==> config.mk <==
export PLATFORM = ihp-sg13g2
export DESIGN_NAME = normalizer_flat
export DESIGN_NICKNAME = d
export VERILOG_FILES = /design/src/rtl/normalizer_pkg.sv /design/src/rtl/normalizer_if.sv /design/src/rtl/normalizer_stage.sv /design/src/rtl/normalizer.sv /design/src/flat_wrapper.sv
export SDC_FILE = /design/constraint.sdc
export NUM_CORES = 1
export LEC_CHECK = 0
export BUFFER_PORTS_ARGS = -buffer_cell sg13g2_buf_4
export CAP_MARGIN = 20
export CORE_UTILIZATION = 42
export DETAILED_ROUTE_END_ITERATION = 8
export HOLD_SLACK_MARGIN = 0.08
export PLACE_DENSITY = 0.69
export SYNTH_ARGS = -nofsm -noshare
export SYNTH_HDL_FRONTEND = slang
export SYNTH_SLANG_ARGS = --single-unit
==> constraint.sdc <==
create_clock -name clk -period 3.9 [get_ports clk]
set_input_delay 0.39 -clock clk [delete_from_list [all_inputs] [get_ports clk]]
set_output_delay 0.39 -clock clk [all_outputs]
set_load 0.1 [all_outputs]
==> src/rtl/normalizer_pkg.sv <==
// Shared CPU-wide package: normalizer state encoding, mode constants, widths.
package normalizer_pkg;

  localparam int DATA_W  = 16;
  localparam int SHAMT_W = 4;

  localparam logic MODE_UNSIGNED = 1'b0;
  localparam logic MODE_SIGNED   = 1'b1;

  // One state per shift stage; the stage amount halves each step.
  typedef enum logic [2:0] {
    IDLE = 3'd0,
    S8   = 3'd1,
    S4   = 3'd2,
    S2   = 3'd3,
    S1   = 3'd4
  } state_e;

  // Shift amount selected by the 2-bit stage select (0 -> 8, 1 -> 4, 2 -> 2, 3 -> 1).
  function automatic logic [SHAMT_W-1:0] stageShift(input logic [1:0] kSel);
    logic [SHAMT_W-1:0] k;
    case (kSel)
      2'd0:    k = 4'd8;
      2'd1:    k = 4'd4;
      2'd2:    k = 4'd2;
      default: k = 4'd1;
    endcase
    return k;
  endfunction

endpackage

==> src/rtl/normalizer_if.sv <==
// Start/done handshake and result bus between a requester and the normalizer.
interface normalizer_if;
  import normalizer_pkg::*;

  logic                start;
  logic [DATA_W-1:0]   src;
  logic                signed_mode;
  logic                busy;
  logic                done;
  logic [DATA_W-1:0]   out;
  logic [SHAMT_W-1:0]  shamt;
  logic                zr;

  modport master (
    output start, src, signed_mode,
    input  busy, done, out, shamt, zr
  );

  modport slave (
    input  start, src, signed_mode,
    output busy, done, out, shamt, zr
  );

endinterface

==> src/rtl/normalizer_stage.sv <==
// One combinational normalize stage: decides whether a shift of k is safe and
// provides the shifted value. k is chosen by a 2-bit select.
module normalizer_stage
  import normalizer_pkg::*;
(
  input  logic [DATA_W-1:0] value_i,
  input  logic [1:0]        kSel_i,
  input  logic              mode_i,
  output logic              taken_o,
  output logic [DATA_W-1:0] shifted_o
);

  logic [DATA_W-1:0] zeroMask;
  logic [DATA_W-1:0] signMask;
  logic [DATA_W-1:0] signBits;

  // Pick the top-k mask (unsigned), the top-(k+1) mask (signed) and the shifted value.
  always_comb begin
    zeroMask  = '0;
    signMask  = '0;
    shifted_o = value_i;
    case (kSel_i)
      2'd0: begin
        zeroMask  = 16'hFF00;
        signMask  = 16'hFF80;
        shifted_o = value_i << 8;
      end
      2'd1: begin
        zeroMask  = 16'hF000;
        signMask  = 16'hF800;
        shifted_o = value_i << 4;
      end
      2'd2: begin
        zeroMask  = 16'hC000;
        signMask  = 16'hE000;
        shifted_o = value_i << 2;
      end
      default: begin
        zeroMask  = 16'h8000;
        signMask  = 16'hC000;
        shifted_o = value_i << 1;
      end
    endcase
  end

  // Unsigned: the top k bits are all zero. Signed: the top k+1 bits all match.
  always_comb begin
    signBits = value_i & signMask;
    if (mode_i == MODE_SIGNED) begin
      taken_o = (signBits == '0) || (signBits == signMask);
    end else begin
      taken_o = ((value_i & zeroMask) == '0);
    end
  end

endmodule

==> src/rtl/normalizer.sv <==
// Multi-cycle left normalizer: four fixed binary-search stages (8/4/2/1) find the
// shift that brings the leading significant bit into bit 15.
module normalizer
  import normalizer_pkg::*;
(
  input  logic        clk,
  input  logic        rst_n,
  normalizer_if.slave bus
);

  state_e              state_q;
  logic [DATA_W-1:0]   work_q;
  logic [DATA_W-1:0]   work_d;
  logic [SHAMT_W-1:0]  count_q;
  logic [SHAMT_W-1:0]  count_d;
  logic                mode_q;
  logic                busy_q;
  logic                done_q;
  logic [DATA_W-1:0]   out_q;
  logic [SHAMT_W-1:0]  shamt_q;
  logic                zr_q;

  logic [1:0]          kSel;
  logic                stageTaken;
  logic [DATA_W-1:0]   stageShifted;

  // The current state decides which stage amount the shared stage evaluates.
  always_comb begin
    kSel = 2'd0;
    case (state_q)
      S8:      kSel = 2'd0;
      S4:      kSel = 2'd1;
      S2:      kSel = 2'd2;
      S1:      kSel = 2'd3;
      default: kSel = 2'd0;
    endcase
  end

  normalizer_stage u_stage (
    .value_i   (work_q),
    .kSel_i    (kSel),
    .mode_i    (mode_q),
    .taken_o   (stageTaken),
    .shifted_o (stageShifted)
  );

  // Post-stage work value and shift count; the count cannot exceed 15.
  always_comb begin
    work_d  = work_q;
    count_d = count_q;
    if (stageTaken) begin
      work_d  = stageShifted;
      count_d = count_q + stageShift(kSel);
    end
  end

  // Control FSM with registered busy/done and result registers.
  always_ff @(posedge clk or negedge rst_n) begin
    if (!rst_n) begin
      state_q <= IDLE;
      work_q  <= '0;
      count_q <= '0;
      mode_q  <= MODE_UNSIGNED;
      busy_q  <= 1'b0;
      done_q  <= 1'b0;
      out_q   <= '0;
      shamt_q <= '0;
      zr_q    <= 1'b0;
    end else begin
      done_q <= 1'b0;
      case (state_q)
        IDLE: begin
          if (bus.start) begin
            work_q  <= bus.src;
            mode_q  <= bus.signed_mode;
            count_q <= '0;
            busy_q  <= 1'b1;
            state_q <= S8;
          end
        end
        S8: begin
          work_q  <= work_d;
          count_q <= count_d;
          state_q <= S4;
        end
        S4: begin
          work_q  <= work_d;
          count_q <= count_d;
          state_q <= S2;
        end
        S2: begin
          work_q  <= work_d;
          count_q <= count_d;
          state_q <= S1;
        end
        S1: begin
          work_q  <= work_d;
          count_q <= count_d;
          out_q   <= work_d;
          shamt_q <= count_d;
          zr_q    <= ~|work_d;
          done_q  <= 1'b1;
          busy_q  <= 1'b0;
          state_q <= IDLE;
        end
        default: begin
          busy_q  <= 1'b0;
          state_q <= IDLE;
        end
      endcase
    end
  end

  assign bus.busy  = busy_q;
  assign bus.done  = done_q;
  assign bus.out   = out_q;
  assign bus.shamt = shamt_q;
  assign bus.zr    = zr_q;

endmodule

==> src/flat_wrapper.sv <==
// flat-port wrapper written by rule: the top's interface ports become plain ports
module normalizer_flat import normalizer_pkg::*;
  (clk, rst_n, bus_start, bus_src, bus_signed_mode, bus_busy, bus_done, bus_out, bus_shamt, bus_zr);
  normalizer_if bus_i ();
  input  logic clk;
  input  logic rst_n;
  input wire logic [$bits(bus_i.start)-1:0] bus_start;
  input wire logic [$bits(bus_i.src)-1:0] bus_src;
  input wire logic [$bits(bus_i.signed_mode)-1:0] bus_signed_mode;
  output wire logic [$bits(bus_i.busy)-1:0] bus_busy;
  output wire logic [$bits(bus_i.done)-1:0] bus_done;
  output wire logic [$bits(bus_i.out)-1:0] bus_out;
  output wire logic [$bits(bus_i.shamt)-1:0] bus_shamt;
  output wire logic [$bits(bus_i.zr)-1:0] bus_zr;
  assign bus_i.start = bus_start;
  assign bus_i.src = bus_src;
  assign bus_i.signed_mode = bus_signed_mode;
  assign bus_busy = bus_i.busy;
  assign bus_done = bus_i.done;
  assign bus_out = bus_i.out;
  assign bus_shamt = bus_i.shamt;
  assign bus_zr = bus_i.zr;
  normalizer u_core (.clk(clk), .rst_n(rst_n), .bus(bus_i));
endmodule
==> ihp-sg13g2_excerpts/config.mk <==
# From ihp-sg13g2/config.mk (excerpt)
# A value set with ?= is a default, which the design's own settings replace.
export DONT_USE_CELLS += \
sg13g2_lgcp_1 \
sg13g2_sighold \
sg13g2_slgcp_1 \
sg13g2_dfrbp_2
export IO_PLACER_V ?= Metal2
export IO_PLACER_H ?= Metal3
export CORE_MARGIN ?= 17.5
export PLACE_DENSITY ?= 0.65
export MIN_ROUTING_LAYER    ?= Metal2
export MAX_ROUTING_LAYER    ?= Metal5
==> ihp-sg13g2_excerpts/tech.lef <==
# From ihp-sg13g2/lef/sg13g2_tech.lef (excerpt)
LAYER Metal2
  TYPE ROUTING ;
  DIRECTION VERTICAL ;
  PITCH 0.48 ;
  WIDTH 0.20 ;
END Metal2
LAYER Metal3
  TYPE ROUTING ;
  DIRECTION HORIZONTAL ;
  PITCH 0.42 ;
  WIDTH 0.20 ;
END Metal3
LAYER Metal4
  TYPE ROUTING ;
  DIRECTION VERTICAL ;
  PITCH 0.48 ;
  WIDTH 0.20 ;
END Metal4
LAYER Metal5
  TYPE ROUTING ;
  DIRECTION HORIZONTAL ;
  PITCH 0.42 ;
  WIDTH 0.20 ;
END Metal5
# From ihp-sg13g2/lef/sg13g2_stdcell.lef (excerpt)
SITE CoreSite
  CLASS CORE ;
  SIZE 0.48 BY 3.78 ;
END CoreSite
==> ihp-sg13g2_excerpts/setRC.tcl <==
# From ihp-sg13g2/setRC.tcl (excerpt)
# Resistance in kohm and capacitance in pF, per um of wire. Final timing uses extracted values instead.
set_layer_rc -layer Metal2 -resistance 2.53519E-03 -capacitance 1.69121E-04
set_layer_rc -layer Metal3 -resistance 1.54329E-03 -capacitance 1.82832E-04
set_layer_rc -layer Metal4 -resistance 6.31424E-04 -capacitance 1.66454E-04
set_layer_rc -layer Metal5 -resistance 6.84051E-04 -capacitance 8.57431E-05
set_wire_rc -signal -resistance 2.07259E-03 -capacitance 1.73072E-04
set_wire_rc -clock -resistance 2.48603E-03 -capacitance 1.44812E-04
==> ihp-sg13g2_excerpts/cells.lib <==
/* Parts of the Liberty data used for synthesis and timing (excerpt, values as in the source).
   Cells: for some kinds of gate, the type with the most instances after synthesis of the first run.
   Some cells of the worst setup path after synthesis of the first run are included. Delay tables
   are given for some arcs of that path. Of an arc's conditions, only those that set its delay on
   the path are kept. Everything else is left out. */
/* ihp-sg13g2/lib/sg13g2_stdcell_typ_1p20V_25C.lib */
library (sg13g2_stdcell_typ_1p20V_25C) {
  delay_model : table_lookup;
  capacitive_load_unit (1,pf);
  leakage_power_unit : "1pW";
  time_unit : "1ns";
  voltage_unit : "1V";
  input_threshold_pct_fall : 50;
  input_threshold_pct_rise : 50;
  nom_temperature : 25;
  nom_voltage : 1.2;
  output_threshold_pct_fall : 50;
  output_threshold_pct_rise : 50;
  slew_lower_threshold_pct_fall : 20;
  slew_lower_threshold_pct_rise : 20;
  slew_upper_threshold_pct_fall : 80;
  slew_upper_threshold_pct_rise : 80;
  operating_conditions (sg13g2_stdcell_typ_1p20V_25C) {
    process : 1;
    temperature : 25;
    voltage : 1.2;
  }
  lu_table_template (TIMING_DELAY_7x7ds1) {
    variable_1 : input_net_transition;
    variable_2 : total_output_net_capacitance;
  }
  cell (sg13g2_a21o_1) {
    area : 12.7008;
    pin (X) {
      direction : "output";
      function : "((A1*A2)+B1)";
      timing () {
        related_pin : "A2";
        timing_sense : positive_unate;
        timing_type : combinational;
        when : "!B1";
        cell_fall (TIMING_DELAY_7x7ds1) {
          index_1 ("0.0186, 0.0966, 0.174, 0.3294, 0.6408, 1.263, 2.5074");
          index_2 ("0.001, 0.0234, 0.039, 0.0648, 0.108, 0.18, 0.3");
          values ( \
            "0.100553, 0.165033, 0.201213, 0.259171, 0.355489, 0.515701, 0.782203", \
            "0.131804, 0.196942, 0.23306, 0.291116, 0.387456, 0.548023, 0.814058", \
            "0.153553, 0.220067, 0.256482, 0.31468, 0.411171, 0.57123, 0.837844", \
            "0.18601, 0.25557, 0.292401, 0.350942, 0.447564, 0.607951, 0.87445", \
            "0.229472, 0.306266, 0.343796, 0.40263, 0.499519, 0.660145, 0.926723", \
            "0.282862, 0.371853, 0.412092, 0.472445, 0.56862, 0.728643, 0.996356", \
            "0.351107, 0.459021, 0.503041, 0.567354, 0.664991, 0.826321, 1.09324" \
          );
        }
      }
    }
    pin (A1) {
      direction : "input";
      capacitance : 0.00271758;
    }
    pin (A2) {
      direction : "input";
      capacitance : 0.00280734;
    }
    pin (B1) {
      direction : "input";
      capacitance : 0.00263163;
    }
  }
  cell (sg13g2_buf_4) {
    area : 14.5152;
    pin (X) {
      direction : "output";
      function : "A";
      timing () {
        related_pin : "A";
        timing_sense : positive_unate;
        timing_type : combinational;
        cell_rise (TIMING_DELAY_7x7ds1) {
          index_1 ("0.0186, 0.0966, 0.174, 0.3294, 0.6408, 1.263, 2.5074");
          index_2 ("0.001, 0.0936, 0.156, 0.2592, 0.432, 0.72, 1.2");
          values ( \
            "0.0708627, 0.146472, 0.190494, 0.262318, 0.382614, 0.582578, 0.915767", \
            "0.112562, 0.189354, 0.233147, 0.305124, 0.425221, 0.625319, 0.958699", \
            "0.142069, 0.221334, 0.264958, 0.336668, 0.456993, 0.657009, 0.989728", \
            "0.186016, 0.270647, 0.313167, 0.384914, 0.504516, 0.704125, 1.03711", \
            "0.250398, 0.343617, 0.387176, 0.458528, 0.576566, 0.774763, 1.10751", \
            "0.343592, 0.452729, 0.497676, 0.567669, 0.685707, 0.882699, 1.21466", \
            "0.476174, 0.609273, 0.659483, 0.731131, 0.84833, 1.04444, 1.3752" \
          );
        }
      }
    }
    pin (A) {
      direction : "input";
      capacitance : 0.00370215;
    }
  }
  cell (sg13g2_dfrbpq_1) {
    area : 48.9888;
    cell_leakage_power : 510.516;
    pin (Q) {
      direction : "output";
      function : "IQ";
      timing () {
        related_pin : "CLK";
        timing_sense : non_unate;
        timing_type : rising_edge;
        cell_rise (TIMING_DELAY_7x7ds1) {
          index_1 ("0.0186, 0.0966, 0.174, 0.3294, 0.6408, 1.263, 2.5074");
          index_2 ("0.001, 0.0234, 0.039, 0.0648, 0.108, 0.18, 0.3");
          values ( \
            "0.156312, 0.221556, 0.264872, 0.336742, 0.456284, 0.655461, 0.98727", \
            "0.193883, 0.259702, 0.303134, 0.374646, 0.494267, 0.693571, 1.02603", \
            "0.219552, 0.28525, 0.328671, 0.400172, 0.519756, 0.718981, 1.05283", \
            "0.258003, 0.323679, 0.367198, 0.438686, 0.558207, 0.75734, 1.0894", \
            "0.313349, 0.378983, 0.422406, 0.494019, 0.613563, 0.812697, 1.14462", \
            "0.389671, 0.455303, 0.498808, 0.570266, 0.689911, 0.889149, 1.22102", \
            "0.492522, 0.55849, 0.601935, 0.673454, 0.793027, 0.992345, 1.32417" \
          );
        }
      }
    }
    pin (CLK) {
      direction : "input";
      capacitance : 0.00276968;
    }
    pin (D) {
      direction : "input";
      capacitance : 0.00141962;
    }
    pin (RESET_B) {
      direction : "input";
      capacitance : 0.00508666;
    }
    ff (IQ,IQN) {
      clear : "RESET_B'";
      clocked_on : "CLK";
      next_state : "D";
    }
  }
  cell (sg13g2_nand2_1) {
    area : 7.2576;
    cell_leakage_power : 81.2456;
    pin (Y) {
      direction : "output";
      function : "!(A*B)";
    }
    pin (A) {
      direction : "input";
      capacitance : 0.00288593;
    }
    pin (B) {
      direction : "input";
      capacitance : 0.00297812;
    }
  }
  cell (sg13g2_o21ai_1) {
    area : 9.072;
    cell_leakage_power : 126.64;
    pin (Y) {
      direction : "output";
      function : "!((A1+A2)*B1)";
    }
    pin (A1) {
      direction : "input";
      capacitance : 0.00337155;
    }
    pin (A2) {
      direction : "input";
      capacitance : 0.0033406;
    }
    pin (B1) {
      direction : "input";
      capacitance : 0.00320963;
    }
  }
}
## Cells and area after synthesis of the first run, for the excerpt's cell types

Cells by type:

| cell | number | total area (um^2) |
|---|---|---|
| dfrbpq_1 | 47 | 2302.5 |
| o21ai_1 | 46 | 417.3 |
| nand2_1 | 39 | 283.0 |
| buf_4 | 3 | 43.5 |
| a21o_1 | 3 | 38.1 |
| types not in the excerpt (29) | 205 | 2173.2 |
| all cells | 343 | 5257.7 |

## Worst setup path after synthesis of the first run, arc by arc

No wires, ideal clock.

- Path kind: reg2reg
- Launch clock arrival: 0.0000 ns

Arcs:

| cell | pins | transitions | slew at the input (ns) | fanout | output load (pF) | arc delay (ns) | arrival at the output (ns) |
|---|---|---|---|---|---|---|---|
| dfrbpq_1 | CLK to Q | rise to rise | 0.0000 | 1 | 0.0087 | 0.1698 | 0.1698 |
| buf_8 | A to X | rise to rise | 0.0467 | 9 | 0.0251 | 0.0790 | 0.2488 |
| nor2b_2 | B_N to Y | rise to rise | 0.0272 | 7 | 0.0244 | 0.1520 | 0.4007 |
| a22oi_1 | A2 to Y | rise to fall | 0.1174 | 1 | 0.0028 | 0.0924 | 0.4931 |
| a21o_1 | A2 to X | fall to fall | 0.0536 | 2 | 0.0058 | 0.1284 | 0.6216 |
| a221oi_1 | B1 to Y | fall to rise | 0.0358 | 3 | 0.0098 | 0.1807 | 0.8022 |
| buf_4 | A to X | rise to rise | 0.1914 | 10 | 0.0543 | 0.1930 | 0.9952 |
| nand2_2 | A to Y | rise to fall | 0.0749 | 3 | 0.0093 | 0.0637 | 1.0589 |
| a221oi_1 | A1 to Y | fall to rise | 0.0536 | 1 | 0.0027 | 0.1348 | 1.1937 |
| a21o_1 | B1 to X | rise to rise | 0.1039 | 1 | 0.0014 | 0.0902 | 1.2839 |

- Arrival: 1.2839 ns
- Required time: 3.7797 ns
- Path slack: 2.4959 ns

==> flow_summary.yaml, run 1 <==
final_layout:
  antenna_cells: 0
  fin_nets: 428
  fill_cells: 731
  post-route-util_pct: 49.0
  final_cell_area_mm2: 0.00598
  drive_gt1_share_pct: 14.7
  area_delta_synth_final_pct: 13.8
setup_path:
  cp_max_fo: 8
  r2r_cells: 12
  r2r_end: "u_core.bus.out[5]$_DFFE_PN0P_"
  worstSetupPathType: "flop to flop"
  timing.rr.start: "u_core.state_q[2]$_DFFE_PN0P_"
  end_kind: "flop"
  worstPathArrival_ns: 2.70
  crit_required_ns: 4.03
  start_kind: "flop"
  reg2reg_slack_ns: 1.33
grt:
  grt_util_all_layers_pct: 7.17
  overflow: 0
  grt_max_degree: 9
  grt_pass1_vias: 2794
  antenna_found_initial: 0
  grt_pass1_wl_mm: 17.7
clocking:
  cts_setup_buffers: 0
  insertion_delay_ns: 0.25
  cts.path.max_buffers: 2
  cts-htree-levels: 3
  clock-sinks: 47
  path_clk_slew_ns: 0.05
  cts_made_buffers: 9
  ctsHoldBuffers: 0
  cts_tree: "built"
  cts_root_buf: "buf_4"
  cts_resized: 0
route:
  route.detailed.drc: 0
  avgViaCountPerCell: 6.81
  drt_iter0_drc: 238
  vias: 2771
  drt-total-wl_mm: 10.9
  detail_route.wl_per_cell_um: 26.9
  antenna_left: 0
  drt-pass1-iter-count: 4
floorplanning:
  dieArea_mm2: 0.0216
  tapCellCount: 0
  pin_count: 43
  num_rows: 29
  die_y_um: 147
  start_util_pct: 43.1
  coreArea_mm2: 0.0122
  die_w_um: 147
power:
  p_int_uw: 1490
  p_sw_uw: 1190
  ir_drop_mv: 3.86
  sequentialPowerShare_pct: 40.3
  power_leakage_uw: 0.418
  power.share.combinational_pct: 52.4
  clockPowerShare_pct: 7.3
  power_density_mw_per_mm2: 449
  p_sw_share_pct: 44.4
sta:
  hold_ws_ns: 0.292
  hold_violations: 0
  layout_min_cycle_time_ns: 2.57
  clock_skew_ns: 0.0124
  fmax_mhz: 389
  period_share_pct: 66.0
  tns_ns: 0
  maxSlewHeadroom_pct: 79.4
  final-setup-viol-count: 0
  slew_viol_final: 0
  drv_fanout: 0
  rsz0062_at_grt: "no"
  tightest_slew_ns: 0.516
synth:
  yosys.area_share.simple_pct: 21.4
  synth_top_area_cell: "dfrbpq_1"
  synth_seq_cells: 47
  synth_mux_area_share_pct: 2.42
  synthTopCellsByCount: "dfrbpq_1 (47), o21ai_1 (46), nand2_1 (39), a221oi_1 (30), inv_1 (26)"
  synth_compound_area_share_pct: 22.0
  yosysUniqueCellTypes: 34
  synthFlopType: "dfrbpq_1"
  yosysSeqAreaShare_pct: 43.8
  synth_most_common_cell: "dfrbpq_1"
  synth_top_cells_by_area: "dfrbpq_1 (44%), a221oi_1 (8.3%), o21ai_1 (7.9%)"
  yosys.area_share.xor_xnor_pct: 1.93
  syn_nets: 363
  avgSynthCellArea_um2: 15.3
  yosysWarnings: 1
  netlist_instances: 343
  syn_area_mm2: 0.00526
  synth_comb_area_leader: "compound AO/OA/AOI/OAI gates"
  netlist.area_leader.share_pct: 43.8
placed_design:
  place.port_buffers: 42
  dpl_cell_area_mm2: 0.00585
  dp_hpwl_mm: 8.73
  gp_congestion: 0.470
flow_run:
  cap_viol_max_count: 0
hold_path:
  hold_path_class: "flop to flop"
  min_path_cells: 2
  min_to: "u_core.bus.out[7]$_DFFE_PN0P_"
  hold_start: "u_core.bus.out[7]$_DFFE_PN0P_"
status:
  status: "finished clean"
through the flow:
stage	setup WS (ns)	std cells	total power [µW]
floorplan	2.50	343	2150
global placement	1.54	397	2480
detailed placement	1.39	397	2490
CTS	1.38	407	2680
global route	1.10	407	2850
finish	1.33	407	2690
metal layers:
layer / wire, µm / vias to the layer above / GRT usage (%)
Metal3: 5060 / 91 / 11.9
Metal4: 445 / 3 / 0
Metal2: 5400 / 1281 / 17.5
Metal1: - / 1396 / -
Metal5: 19 / - / 0
power by group through the flow:
stage	combinational [µW]	clock (µW)	sequential (µW)
floorplan	778	0	1380
global placement	1390	0	1090
detailed placement	1400	0	1090
CTS	1400	197	1080
global route	1530	215	1110
finish	1410	195	1080
final cells by class:
cell class / count / area, µm² / share of cell area, %
Inverter: 26 / 142 / 2.37
Sequential cell: 47 / 2300 / 38.5
Timing Repair Buffer: 81 / 893 / 14.9
Clock inverter: 1 / 5.44 / 0.0910
Multi-Input combinational cell: 243 / 2510 / 41.9
Clock buffer: 9 / 131 / 2.18
placed cells by master (no fill, tap or decap), types with 3 or more instances in the layout:
master	instances
and2_1	4
nor3_1	8
mux2_1	7
nand3b_1	11
nand2_1	39
a21oi_1	15
nand3_1	8
dfrbpq_1	47
o21ai_1	46
nor2_1	23
a21o_1	3
nand2b_1	8
a22oi_1	12
buf_4	51
buf_1	39
xor2_1	3
a221oi_1	30
xnor2_1	4
inv_1	27
worst max path at each step:
stage | from | to | slack (ns)
after global placement | u_core.state_q[2]$_DFFE_PN0P_ | u_core.bus.out[10]$_DFFE_PN0P_ | 1.54
after detailed placement | u_core.state_q[2]$_DFFE_PN0P_ | u_core.bus.out[10]$_DFFE_PN0P_ | 1.39
final | u_core.state_q[2]$_DFFE_PN0P_ | u_core.bus.out[5]$_DFFE_PN0P_ | 1.33
after floorplan | u_core.state_q[2]$_DFFE_PN0P_ | u_core.bus.zr$_DFFE_PN0P_ | 2.50
after CTS | u_core.state_q[2]$_DFFE_PN0P_ | u_core.bus.out[10]$_DFFE_PN0P_ | 1.38
after global routing | u_core.state_q[2]$_DFFE_PN0P_ | u_core.bus.out[8]$_DFFE_PN0P_ | 1.10
cells by family (layout without fill, tap and decap cells):
kind of cell	count (synthesis)	count (layout)
multiplexers	7	7
AND/OR/NAND/NOR	123	123
XOR/XNOR	7	7
flip-flops	47	47
buffers and inverters	53	117
AO/OA/AOI/OAI	106	106
worst max-delay path: stages (launching register included):
cell and delay, ns:
dfrbpq_1 0.24, buf_1 0.18, buf_1 0.19, nand2_1 0.21, inv_1 0.19, o21ai_1 0.14, a221oi_1 0.46, buf_1 0.24
buf_1 0.17, buf_1 0.20, nor2_1 0.07, a21oi_1 0.08, mux2_1 0.10
registers in the layout, summed over array words and instances (netlist names):
name	count
u_core.bus.done	1
u_core.bus.shamt	4
u_core.count_q	4
u_core.bus.zr	1
u_core.work_q	16
u_core.mode_q	1
u_core.state_q	3
u_core.bus.out	16
u_core.bus.busy	1
Note: power is estimated with default switching activity, not from simulation.
==> inputs of run 2 (changes only) <==
--- a/config.mk
+++ b/config.mk
@@ -10,7 +10,7 @@
 export CORE_UTILIZATION = 42
 export DETAILED_ROUTE_END_ITERATION = 8
 export HOLD_SLACK_MARGIN = 0.08
-export PLACE_DENSITY = 0.69
+export PLACE_DENSITY = 0.71
 export SYNTH_ARGS = -nofsm -noshare
 export SYNTH_HDL_FRONTEND = slang
 export SYNTH_SLANG_ARGS = --single-unit
==> constraint.sdc (replaced) <==
create_clock -name clk -period 2.35 [get_ports clk]
set_input_delay 0.235 -clock clk [delete_from_list [all_inputs] [get_ports clk]]
set_output_delay 0.235 -clock clk [all_outputs]
set_load 0.1 [all_outputs]
==> flow_summary.yaml, run 2 (synthesized netlist as in run 1, its figures left out) <==
sta:
  tightest_slew_ns: 0.374
  maxSlewHeadroom_pct: 85.1
  setup_ws_ns: 0.383
  drv_fanout: 0
  slew_viol_final: 0
  fmax_mhz: 508
  final-setup-viol-count: 0
  clock_skew_ns: 0.0169
  period_share_pct: 83.7
  hold_violations: 0
  rsz0062_at_grt: "no"
  layout_min_cycle_time_ns: 1.97
  tns_ns: 0
grt:
  antenna_found_initial: 0
  grt_pass1_wl_mm: 17.4
  grt_util_all_layers_pct: 7.10
  grt_pass1_vias: 2731
  overflow: 0
  grt_max_degree: 9
floorplanning:
  num_rows: 29
  dieArea_mm2: 0.0216
  tapCellCount: 0
  coreArea_mm2: 0.0122
  start_util_pct: 43.1
  pin_count: 43
  die_y_um: 147
  die_w_um: 147
setup_path:
  worstPathArrival_ns: 2.05
  cp_max_fo: 7
  start_kind: "flop"
  crit_buf_inv: 2
  crit_required_ns: 2.44
  path_cells: "buf_1 > nand2b_1 > a221oi_1 > nor3_1 > a221oi_1 > o21ai_1 > buf_1 > a221oi_1"
  worstSetupPathType: "flop to flop"
  crit_family: "compound AO/OA/AOI/OAI gates"
  end_kind: "flop"
  cp_common_cell: "a221oi_1"
  crit_path_top_delay_cell: "o21ai_1"
  worst_path_largest_cell_delay_ns: 0.28
route:
  drt_iter0_drc: 186
  drt-pass1-iter-count: 4
  avgViaCountPerCell: 6.73
  detail_route.wl_per_cell_um: 26.1
  drt-total-wl_mm: 10.7
  vias: 2768
  route.detailed.drc: 0
  antenna_left: 0
placed_design:
  place.port_buffers: 42
  pre_cts_slack_ns: 0.425
  dp_hpwl_mm: 8.58
  gp_congestion: 0.506
clocking:
  insertion_delay_ns: 0.24
  path_clk_slew_ns: 0.06
  cts.path.max_buffers: 2
  cts-htree-levels: 3
  clock-sinks: 47
  ctsHoldBuffers: 0
  cts_tree: "built"
  cts_made_buffers: 9
  cts_root_buf: "buf_4"
  cts_resized: 0
  cts_setup_buffers: 0
power:
  power_density_mw_per_mm2: 737
  ir_drop_mv: 9.87
  power_leakage_uw: 0.418
  power.share.combinational_pct: 52.4
  p_sw_uw: 1950
  p_sw_share_pct: 44.0
  clockPowerShare_pct: 7.1
  sequentialPowerShare_pct: 40.4
  p_int_uw: 2480
status:
  status: "finished clean"
final_layout:
  final_common_cell: "buf_4"
  final_cell_mix: "buf_4 (51), dfrbpq_1 (47), o21ai_1 (46)"
  drive_gt1_share_pct: 15.1
  fin_nets: 432
  antenna_cells: 0
  fill_cells: 726
  area_delta_synth_final_pct: 14.4
flow_run:
  cap_viol_max_count: 0
hold_path:
  hold_path_class: "input port to flop"
## run 2: cell types whose count changed in the layout (fill, tap and decap cells not counted)
cell / before / now
buf_1: 39 / 41
buf_2: 0 / 2
## run 2: power groups by stage
stage	clock network [µW]	logic, µW	registers [µW]
floorplan	0	1290	2280
global placement	0	2290	1800
detailed placement	0	2320	1810
CTS	326	2320	1800
global route	353	2530	1830
finish	316	2330	1790
## run 2: cell type report
type,instances,area [µm²],area share (%)
Clock inverter,1,5.44,0.0905
Sequential cell,47,2300,38.3
Multi-Input combinational cell,243,2510,41.7
Timing Repair Buffer,85,925,15.4
Clock buffer,9,131,2.17
Inverter,26,142,2.35
## run 2: worst register-to-register path: cells and delay by family (launching register included)
kind / cells / stage delay [ns]
AOI/OAI and AO/OA: 4 / 0.89
buffers and inverters: 2 / 0.35
and+or+nand+nor: 2 / 0.30
DFF: 1 / 0.27
## run 2: path summary, 6_finish.rpt
check / startpoint / endpoint / slack, ns / cells past startpoint
max: u_core.state_q[1]$_DFFE_PN0P_ / u_core.work_q[6]$_DFFE_PN0P_ / 0.38 / 8
min: bus_src[12] / u_core.work_q[12]$_DFFE_PN0P_ / 0.17 / 3
max reg2reg: u_core.state_q[1]$_DFFE_PN0P_ / u_core.work_q[6]$_DFFE_PN0P_ / 0.38 / 8
min reg2reg: u_core.bus.shamt[2]$_DFFE_PN0P_ / u_core.bus.shamt[2]$_DFFE_PN0P_ / 0.29 / 2
max in group asynchronous: rst_n / u_core.work_q[11]$_DFFE_PN0P_ / 1.47 / 4
min in group asynchronous: rst_n / u_core.bus.out[1]$_DFFE_PN0P_ / 0.21 / 1
## run 2: per-layer routing
layer | wire [µm] | track usage, %
Metal5 | 112 | 0
Metal3 | 4860 | 11.4
Metal2 | 5110 | 17.5
Metal4 | 658 | 0.193
## run 2: per-stage QoR
stage | power, µW | cell area, µm² | util, % | hold slack (ns) | instances
CTS | 4450 | 6010 | 49.3 | 0.160 | 411
floorplan | 3570 | 5260 | - | 0.307 | 343
global placement | 4090 | 5880 | 48.2 | 0.276 | 401
finish | 4430 | 6010 | 49.3 | 0.171 | 411
global route | 4720 | 6010 | 49.3 | 0.152 | 411
detailed placement | 4130 | 5880 | 48.2 | 0.279 | 401
